[src/rtl/cla_pipe_adder.sv]
// Pipelined carry-lookahead adder/subtractor.
// Each pipeline stage resolves S = GROUP*GROUPS_PER_STAGE result bits with
// lookahead carries between GROUP-bit groups. The remaining operand bits and
// the finished lower result bits travel alongside, so every slice of one
// transaction leaves the last stage together. The handshake uses a single
// global stall: when the output is held, every stage holds.
module cla_pipe_adder #(
  parameter int WIDTH            = 32,
  parameter int GROUP            = 4,
  parameter int GROUPS_PER_STAGE = 2
) (
  input  logic             clk,
  input  logic             rst,
  input  logic             in_valid,
  output logic             in_ready,
  input  logic [WIDTH-1:0] a,
  input  logic [WIDTH-1:0] b,
  input  logic             cin,
  input  logic             sub,
  output logic             out_valid,
  input  logic             out_ready,
  output logic [WIDTH-1:0] result,
  output logic             cout,
  output logic             overflow
);

  localparam int S      = GROUP * GROUPS_PER_STAGE;
  localparam int STAGES = WIDTH / S;

  if ((WIDTH % S) != 0 || STAGES < 1) begin : g_bad_params
    $error("cla_pipe_adder: WIDTH must be a positive multiple of GROUP*GROUPS_PER_STAGE");
  end

  // Operands still to be processed, partial result, and the carry into the
  // next unresolved slice (ovf is only meaningful in the last stage).
  typedef struct packed {
    logic [WIDTH-1:0] a;
    logic [WIDTH-1:0] b;
    logic [WIDTH-1:0] res;
    logic             carry;
    logic             ovf;
  } stage_t;

  typedef struct packed {
    logic [S-1:0] sum;
    logic         cout;
    logic         c_msb;   // carry into the top bit of the slice
  } slice_t;

  // One stage worth of CLA groups; the group carry-out is formed from the
  // group generate/propagate and feeds the next group's carry-in.
  function automatic slice_t slice_add(input logic [S-1:0] x,
                                       input logic [S-1:0] y,
                                       input logic         ci);
    slice_t           r;
    logic [GROUP-1:0] g;
    logic [GROUP-1:0] p;
    logic             gg;
    logic             pg;
    logic             c_grp;
    logic             c_bit;
    // NOTE: blocking assignments are correct here; this is pure combinational
    // evaluation where each line must see the value computed just above it.
    r     = '0;
    c_grp = ci;
    for (int j = 0; j < GROUPS_PER_STAGE; j++) begin
      g     = x[j*GROUP +: GROUP] & y[j*GROUP +: GROUP];
      p     = x[j*GROUP +: GROUP] ^ y[j*GROUP +: GROUP];
      gg    = 1'b0;
      pg    = 1'b1;
      c_bit = c_grp;
      for (int i = 0; i < GROUP; i++) begin
        r.sum[j*GROUP+i] = p[i] ^ c_bit;
        if (j*GROUP + i == S-1) r.c_msb = c_bit;
        c_bit = g[i] | (p[i] & c_bit);
        gg    = g[i] | (p[i] & gg);
        pg    = pg & p[i];
      end
      c_grp = gg | (pg & c_grp);
    end
    r.cout = c_grp;
    return r;
  endfunction

  logic [STAGES-1:0] valid_q;
  stage_t            stage_q [STAGES];
  stage_t            stage_d [STAGES];
  stage_t            src     [STAGES];
  stage_t            in_stage;
  logic              advance;

  // Global stall: the pipe moves unless a finished result is being held.
  assign advance  = !valid_q[STAGES-1] || out_ready;
  assign in_ready = advance;

  // Subtraction is a + ~b + ~cin, so a borrow-in removes one more.
  always_comb begin
    in_stage       = '0;
    in_stage.a     = a;
    in_stage.b     = sub ? ~b : b;
    in_stage.carry = sub ? ~cin : cin;
  end

  assign src[0] = in_stage;
  for (genvar k = 1; k < STAGES; k++) begin : g_src
    assign src[k] = stage_q[k-1];
  end

  // Resolve slice k of whatever is entering stage k.
  always_comb begin
    slice_t sr;
    for (int k = 0; k < STAGES; k++) begin
      // NOTE: every element is fully assigned on every pass, so no latch is
      // inferred even though the loop body has no explicit else branches.
      sr                     = slice_add(src[k].a[k*S +: S], src[k].b[k*S +: S], src[k].carry);
      stage_d[k]             = src[k];
      stage_d[k].res[k*S +: S] = sr.sum;
      stage_d[k].carry       = sr.cout;
      stage_d[k].ovf         = sr.c_msb ^ sr.cout;
    end
  end

  // Shift valid bits every advance; load data only behind a valid bit so the
  // outputs hold the last real result while bubbles pass.
  always_ff @(posedge clk or posedge rst) begin
    if (rst) begin
      // NOTE: data registers are reset along with the valid bits so that a
      // reset mid-transaction leaves result/cout/overflow at zero, not stale.
      valid_q <= '0;
      for (int k = 0; k < STAGES; k++) stage_q[k] <= '0;
    end else if (advance) begin
      // NOTE: non-blocking assignments let every stage read the old value of
      // its predecessor, which is what makes this a shift rather than a flush.
      valid_q[0] <= in_valid;
      if (in_valid) stage_q[0] <= stage_d[0];
      for (int k = 1; k < STAGES; k++) begin
        valid_q[k] <= valid_q[k-1];
        if (valid_q[k-1]) stage_q[k] <= stage_d[k];
      end
    end
  end

  assign out_valid = valid_q[STAGES-1];
  assign result    = stage_q[STAGES-1].res;
  assign cout      = stage_q[STAGES-1].carry;
  assign overflow  = stage_q[STAGES-1].ovf;

endmodule

[config.mk]
export PLATFORM = ihp-sg13g2
export DESIGN_NAME = cla_pipe_adder
export DESIGN_NICKNAME = d
export VERILOG_FILES = /design/src/rtl/cla_pipe_adder.sv
export SDC_FILE = /design/constraint.sdc
export NUM_CORES = 1
export LEC_CHECK = 0
export ABC_AREA = 1
export BUFFER_PORTS_ARGS = -buffer_cell sg13g2_buf_4
export CAP_MARGIN = 10
export CORE_MARGIN = 20
export CORE_UTILIZATION = 58
export CTS_CLUSTER_DIAMETER = 80
export CTS_CLUSTER_SIZE = 8
export DETAILED_ROUTE_END_ITERATION = 10
export GPL_ROUTABILITY_DRIVEN = 0
export PLACE_DENSITY_LB_ADDON = 0.2
export SKIP_CTS_REPAIR_TIMING = 1
export SLEW_MARGIN = 20
export SYNTH_ARGS = -nofsm -noshare
export SYNTH_HDL_FRONTEND = slang
export SYNTH_SLANG_ARGS = --single-unit
[constraint.sdc]
create_clock -name clk -period 3.9 [get_ports clk]
set_input_delay 0.195 -clock clk [delete_from_list [all_inputs] [get_ports clk]]
set_output_delay 0.195 -clock clk [all_outputs]
set_load 0.005 [all_outputs]
==> results of run 1 <==
[power by group through the flow]
stage	Sequential [W]	Clock (W)	Combinational, W
after floorplan	0.00395	0	0.00132
after global placement	0.00401	0	0.00174
after detailed placement	0.00404	0	0.00180
after CTS	0.00403	0.00181	0.00183
after global routing	0.00409	0.00190	0.00201
final	0.00401	0.00179	0.00182
[worst register-to-register path, stage delays in order (launching register included)]
cell      delay (ns)
dfrbpq_1        0.18
nor2b_1         0.17
inv_1           0.15
nand2_1         0.13
buf_1           0.18
buf_1           0.21
buf_1           0.19
buf_1           0.16
buf_1           0.19
mux2_1          0.19
[sequential cells by signal, indices dropped and copies added (netlist names)]
name / flops
valid_q: 4
src: 147
cout: 1
overflow: 1
result: 32
[cells in the final DEF, fill, tap and decap left out, types with 33 or more instances in the layout]
cell type  netlist  final
dfrbpq_1       185    185
xnor2_1         55     55
inv_1           40     47
buf_8            0     33
buf_4            0    105
buf_1           28     67
o21ai_1         53     53
nand2_1         89     89
nor2_1          45     45
a21oi_1         34     34
mux2_1         104    104
[kinds of logic (layout without fill, tap and decap cells)]
logic type,Yosys count,in the layout,synth area share
AND/OR/NAND/NOR,189,189,0.1014
flip-flops,185,185,0.5993
multiplexers,104,104,0.1248
AO/OA/AOI/OAI,96,96,0.05938
XOR/XNOR,86,86,0.08254
buffers and inverters,72,283,0.03263
[layout make-up]
class,instances,share of cell area
Sequential cell,185,0.4863
Multi-Input combinational cell,475,0.2987
Clock inverter,7,0.002044
Clock buffer,49,0.08071
Inverter,40,0.01168
Timing Repair Buffer,187,0.1206
[metrics by stage]
stage               total power, W  worst slack, ns
floorplan                 0.005273           0.3569
global placement          0.005754            2.090
detailed placement        0.005842            1.997
CTS                       0.007664            2.032
global route              0.007998            1.830
finish                    0.007617            2.034
[worst paths after layout]
kind                                   startpoint               endpoint  slack, ns  cells past startpoint
hold reg to reg              src[195]$_DFFE_PP0P_    src[97]$_DFFE_PP0P_       0.29                      2
max in group asynchronous                     rst   src[157]$_DFFE_PP0P_       2.63                      7
min in group asynchronous                     rst  result[7]$_DFFE_PP0P_       0.33                      3
hold / removal                              a[19]   src[281]$_DFFE_PP0P_       0.02                      2
setup / recovery           valid_q[3]$_DFFE_PP0P_   src[280]$_DFFE_PP0P_       2.03                      9
setup reg to reg           valid_q[3]$_DFFE_PP0P_   src[280]$_DFFE_PP0P_       2.03                      9
[routing by layer]
layer,wire length [µm],up-vias,global-route usage
Metal5,0,-,0
Metal4,329,0,0.0009929
Metal3,9702,50,0.1219
Metal2,13610,2358,0.2074
Metal1,-,2976,-
==> flow_summary.toml, run 1 <==
[setup_path]
cp_slowest_cell = "buf_1"
critPathTopFamily = "buffers and inverters"
critical_path_arrival_ns = 2.12
crit_buf_inv = 6
slowest_delay_ns = 0.21
path_max_fanout = 8
startpoint_type = "flip-flop"
crit_top_cell = "buf_1"
end_kind = "flip-flop"
crit_required_ns = 4.15
critical_path_class = "flip-flop to flip-flop"
cp_cell_sequence = "nor2b_1, inv_1, nand2_1, buf_1, buf_1, buf_1, buf_1, buf_1, mux2_1"

[place]
place_area_um2 = 16870
dp_hpwl_mm = 18.16
port_buffers = 105
dp_cells = 873

[die]
dieWidth_um = 201.5
boundaryPins = 106
taps = 0
die_h_um = 201.5
fp-row-count = 42
start_util = 0.5906
fp.coreArea_um2 = 25600
dieArea_um2 = 40590

[logic_synthesis]
synthCells = 732
ys_ff_latch = 185
synth_flop_cell = "dfrbpq_1"
synthTopCellsByArea = "dfrbpq_1, mux2_1, xnor2_1"
synthTopCellsByCount = "dfrbpq_1, mux2_1, nand2_1, xnor2_1, o21ai_1"
synth_top_area_share = 0.5993
synth_cell_types = 22
synth_area_um2 = 15120
syn_nets = 802
yosysTopAreaCell = "dfrbpq_1"
ys_seq_area_frac = 0.5993
syn_avg_cell_area_um2 = 20.66
yosysWarnings = 1
yosys.cell_count.top_type = "dfrbpq_1"

[sta]
setup-violations-final = 0
worst_hold_slack_ns = 0.01671
fin_crit_sh = 0.4786
hold_viol_final = 0
clock-skew-final_ns = 0.005067
maxSlewHeadroom = 0.8581
drv_fanout = 1
max_freq_ghz = 0.5358
worst_slew_pin_slew_ns = 0.3557
rsz0062_at_grt = "false"
tns_ns = 0
slew_violations = 0
fin_crit_ns = 1.866

[finish]
num_antenna_cells = 0
fillers = 1068
final_cells = 943
regArea_um2 = 9063
multi_input_area_um2 = 5567
finish.utilization = 0.7279
drive_gt1_frac = 0.1994
finalNetCount = 1008
fin_area_um2 = 18640
syn2layout_area_growth_pct = 23.24

[clock_tree]
clock_sinks = 185
clock_latency_ns = 0.37
h-tree-depth = 5
cts-buffers-inserted = 49
cts_tree = "done"
clockBufferDepth = 3
root_buffer = "buf_8"
clk_pin_slew_ns = 0.03

[run_status]
status = "finished with violations"
violations = "max-fanout violations"

[pwr]
p_seq_frac = 0.527
cellLeakagePower_nw = 594.8
swShare = 0.2232
cellInternalPower_w = 0.005916
power.switching_w = 0.001700
power_density_nw_per_um2 = 408.7
pwr-share-clk = 0.235
ir_drop_uv = 4345
combPwrFrac = 0.238

[worst_hold_path]
min-delay-path-class = "input pin to flip-flop"

[routing]
drc = 0
dr.first_iter.drc_count = 259
ant_nets = 0
wire_per_inst_um = 25.07
routed_wirelength_mm = 23.64
avgViaCountPerCell = 5.709
detail_route.first_pass.iterations = 4
num_vias = 5384

[grt]
grt_usage = 0.08023
antenna_found_initial = 0
grt_first_pass_wirelength_mm = 37.50
grt_pass1_vias = 5862
grt_max_degree = 17
grt_overflow = 0

[flow_run]
drv_cap = 0
Note: power is estimated with default switching activity, not from simulation.
==> run 2, diff against run 1 <==
--- a/config.mk
+++ b/config.mk
@@ -5,11 +5,11 @@
 export SDC_FILE = /design/constraint.sdc
 export NUM_CORES = 1
 export LEC_CHECK = 0
-export ABC_AREA = 1
+export ABC_AREA = 0
 export BUFFER_PORTS_ARGS = -buffer_cell sg13g2_buf_4
 export CAP_MARGIN = 10
 export CORE_MARGIN = 20
-export CORE_UTILIZATION = 58
+export CORE_UTILIZATION = 53
 export CTS_CLUSTER_DIAMETER = 80
 export CTS_CLUSTER_SIZE = 8
 export DETAILED_ROUTE_END_ITERATION = 10
==> constraint.sdc (replaced) <==
create_clock -name clk -period 1.6 [get_ports clk]
set_input_delay 0.08 -clock clk [delete_from_list [all_inputs] [get_ports clk]]
set_output_delay 0.08 -clock clk [all_outputs]
set_load 0.005 [all_outputs]
==> flow_summary.toml, run 2 <==
[logic_synthesis]
synthCells = 832
synthTopCellsByArea = "dfrbpq_1, mux2_1, xnor2_1"
synthTopCellsByCount = "dfrbpq_1, mux2_1, nand2_1, o21ai_1, xnor2_1"
syn_nets = 902
syn_avg_cell_area_um2 = 19.62
ys_seq_area_frac = 0.5551
yosysWarnings = 1
synth_flop_cell = "dfrbpq_1"
synth_area_um2 = 16330
yosysTopAreaCell = "dfrbpq_1"
synth_cell_types = 31
yosys.cell_count.top_type = "dfrbpq_1"
ys_ff_latch = 185
synth_top_area_share = 0.5551

[routing]
num_vias = 6486
drc = 0
detail_route.first_pass.iterations = 4
routed_wirelength_mm = 28.09
avgViaCountPerCell = 6.090
dr.first_iter.drc_count = 326
wire_per_inst_um = 26.37
ant_nets = 0

[sta]
drv_fanout = 1
worst_slew_pin_slew_ns = 0.2938
fin_crit_sh = 0.8958
clock-skew-final_ns = 0.008704
tns_ns = 0
fin_crit_ns = 1.433
hold_viol_final = 0
slew_violations = 0
maxSlewHeadroom = 0.8828
setup-violations-final = 0
rsz0062_at_grt = "false"
max_freq_ghz = 0.6977

[pwr]
cellLeakagePower_nw = 779.5
power_w = 0.01932
power.switching_w = 0.004537
ir_drop_uv = 11870
pwr-share-clk = 0.228
cellInternalPower_w = 0.01479
power_density_nw_per_um2 = 949.9
combPwrFrac = 0.254
p_seq_frac = 0.518
swShare = 0.2348

[run_status]
violations = "max-fanout violations"
status = "finished with violations"

[die]
fp-row-count = 45
boundaryPins = 106
taps = 0
dieWidth_um = 215.5
fp.coreArea_um2 = 29800
dieArea_um2 = 46440
die_h_um = 215.5
start_util = 0.5478

[finish]
syn2layout_area_growth_pct = 24.59
final_cell_mix = "dfrbpq_1, mux2_1, buf_4"
num_antenna_cells = 0
mostFrequentLayoutCell = "dfrbpq_1"
largest_reg_flops = 147
finalNetCount = 1130
drive_gt1_frac = 0.1568
fillers = 1282

[flow_run]
drv_cap = 0

[clock_tree]
clockBufferDepth = 3
clk_pin_slew_ns = 0.03
root_buffer = "buf_8"
cts-buffers-inserted = 49
h-tree-depth = 5
cts_tree = "done"
clock_sinks = 185
clock_latency_ns = 0.37

[grt]
antenna_found_initial = 0
grt_usage = 0.07985
grt_pass1_vias = 6538
grt_first_pass_wirelength_mm = 43.16
grt_max_degree = 17
grt_overflow = 0

[setup_path]
critical_path_class = "flip-flop to flip-flop"
path_max_fanout = 6
end_kind = "flip-flop"
startpoint_type = "flip-flop"
crit_required_ns = 1.85
critical_path_arrival_ns = 1.68

[worst_hold_path]
min-delay-path-class = "input pin to flip-flop"

[place]
port_buffers = 105
dp_hpwl_mm = 20.94
[run 2: worst paths after layout]
check,from,to,slack [ns],cells past startpoint
worst max-delay path,src[91]$_DFFE_PP0P_,overflow$_DFFE_PP0P_,0.17,6
worst min-delay path,a[2],src[200]$_DFFE_PP0P_,0.02,4
worst max register to register,src[91]$_DFFE_PP0P_,overflow$_DFFE_PP0P_,0.17,6
worst min register to register,src[280]$_DFFE_PP0P_,src[182]$_DFFE_PP0P_,0.28,2
max in group asynchronous,rst,src[270]$_DFFE_PP0P_,1.05,5
min in group asynchronous,rst,src[198]$_DFFE_PP0P_,0.03,3
[run 2: area by class of cell]
type,instances,area [µm²],area share
timing repair buffer,243,3074,0.1511
clock inverter,7,38.10,0.001873
inverter,20,114.3,0.005619
sequential,185,9063,0.4455
clock buffer,49,1504,0.07395
multi-input combinational,561,6548,0.3219
[run 2: routing by layer]
metal	vias to the layer above	routed length, µm	global-route usage
Metal1	3432	-	-
Metal3	119	11600	0.1207
Metal4	0	776	0.002016
Metal5	-	0	0
Metal2	2935	15720	0.2061
[run 2: power groups by stage]
stage / registers (W) / logic [W] / clock network (W)
2_1_floorplan: 0.00960 / 0.00371 / 0
3_3_place_gp: 0.00997 / 0.00471 / 0
3_5_place_dp: 0.0101 / 0.00482 / 0
4_1_cts: 0.0100 / 0.00488 / 0.00445
5_1_grt: 0.0102 / 0.00541 / 0.00465
6_report: 0.0100 / 0.00491 / 0.00440
[run 2: worst max-delay path, cell delays in order (launching register included)]
cell,delay (ns)
dfrbpq_1,0.25
a221oi_1,0.11
o21ai_1,0.27
a22oi_1,0.19
nor3_1,0.21
mux2_1,0.20
o21ai_1,0.07
[run 2: cells by family after synthesis]
logic type / after synthesis / share of synthesized area
DFF: 185 / 0.5551
and+or+nand+nor: 216 / 0.1104
muxes: 115 / 0.1278
xor gates and xnor gates: 92 / 0.08180
AOI/OAI and AO/OA: 138 / 0.08111
buffers and inverters: 86 / 0.04379
[run 2: per-stage QoR]
| step | hold slack (ns) | utilization | cells | worst slack, ns | instance area [µm²] |
|---|---|---|---|---|---|
| 2_1_floorplan | 0.2113 | - | 832 | 0.3203 | 16330 |
| 3_3_place_gp | 0.2710 | 0.6040 | 960 | 0.2321 | 18000 |
| 3_5_place_dp | 0.2747 | 0.6040 | 960 | 0.1983 | 18000 |
| 4_1_cts | -0.1276 | 0.6557 | 1016 | 0.1796 | 19540 |
| 5_1_grt | 0.02329 | 0.6826 | 1065 | 0.05741 | 20340 |
| 6_report | 0.01998 | 0.6826 | 1065 | 0.1667 | 20340 |
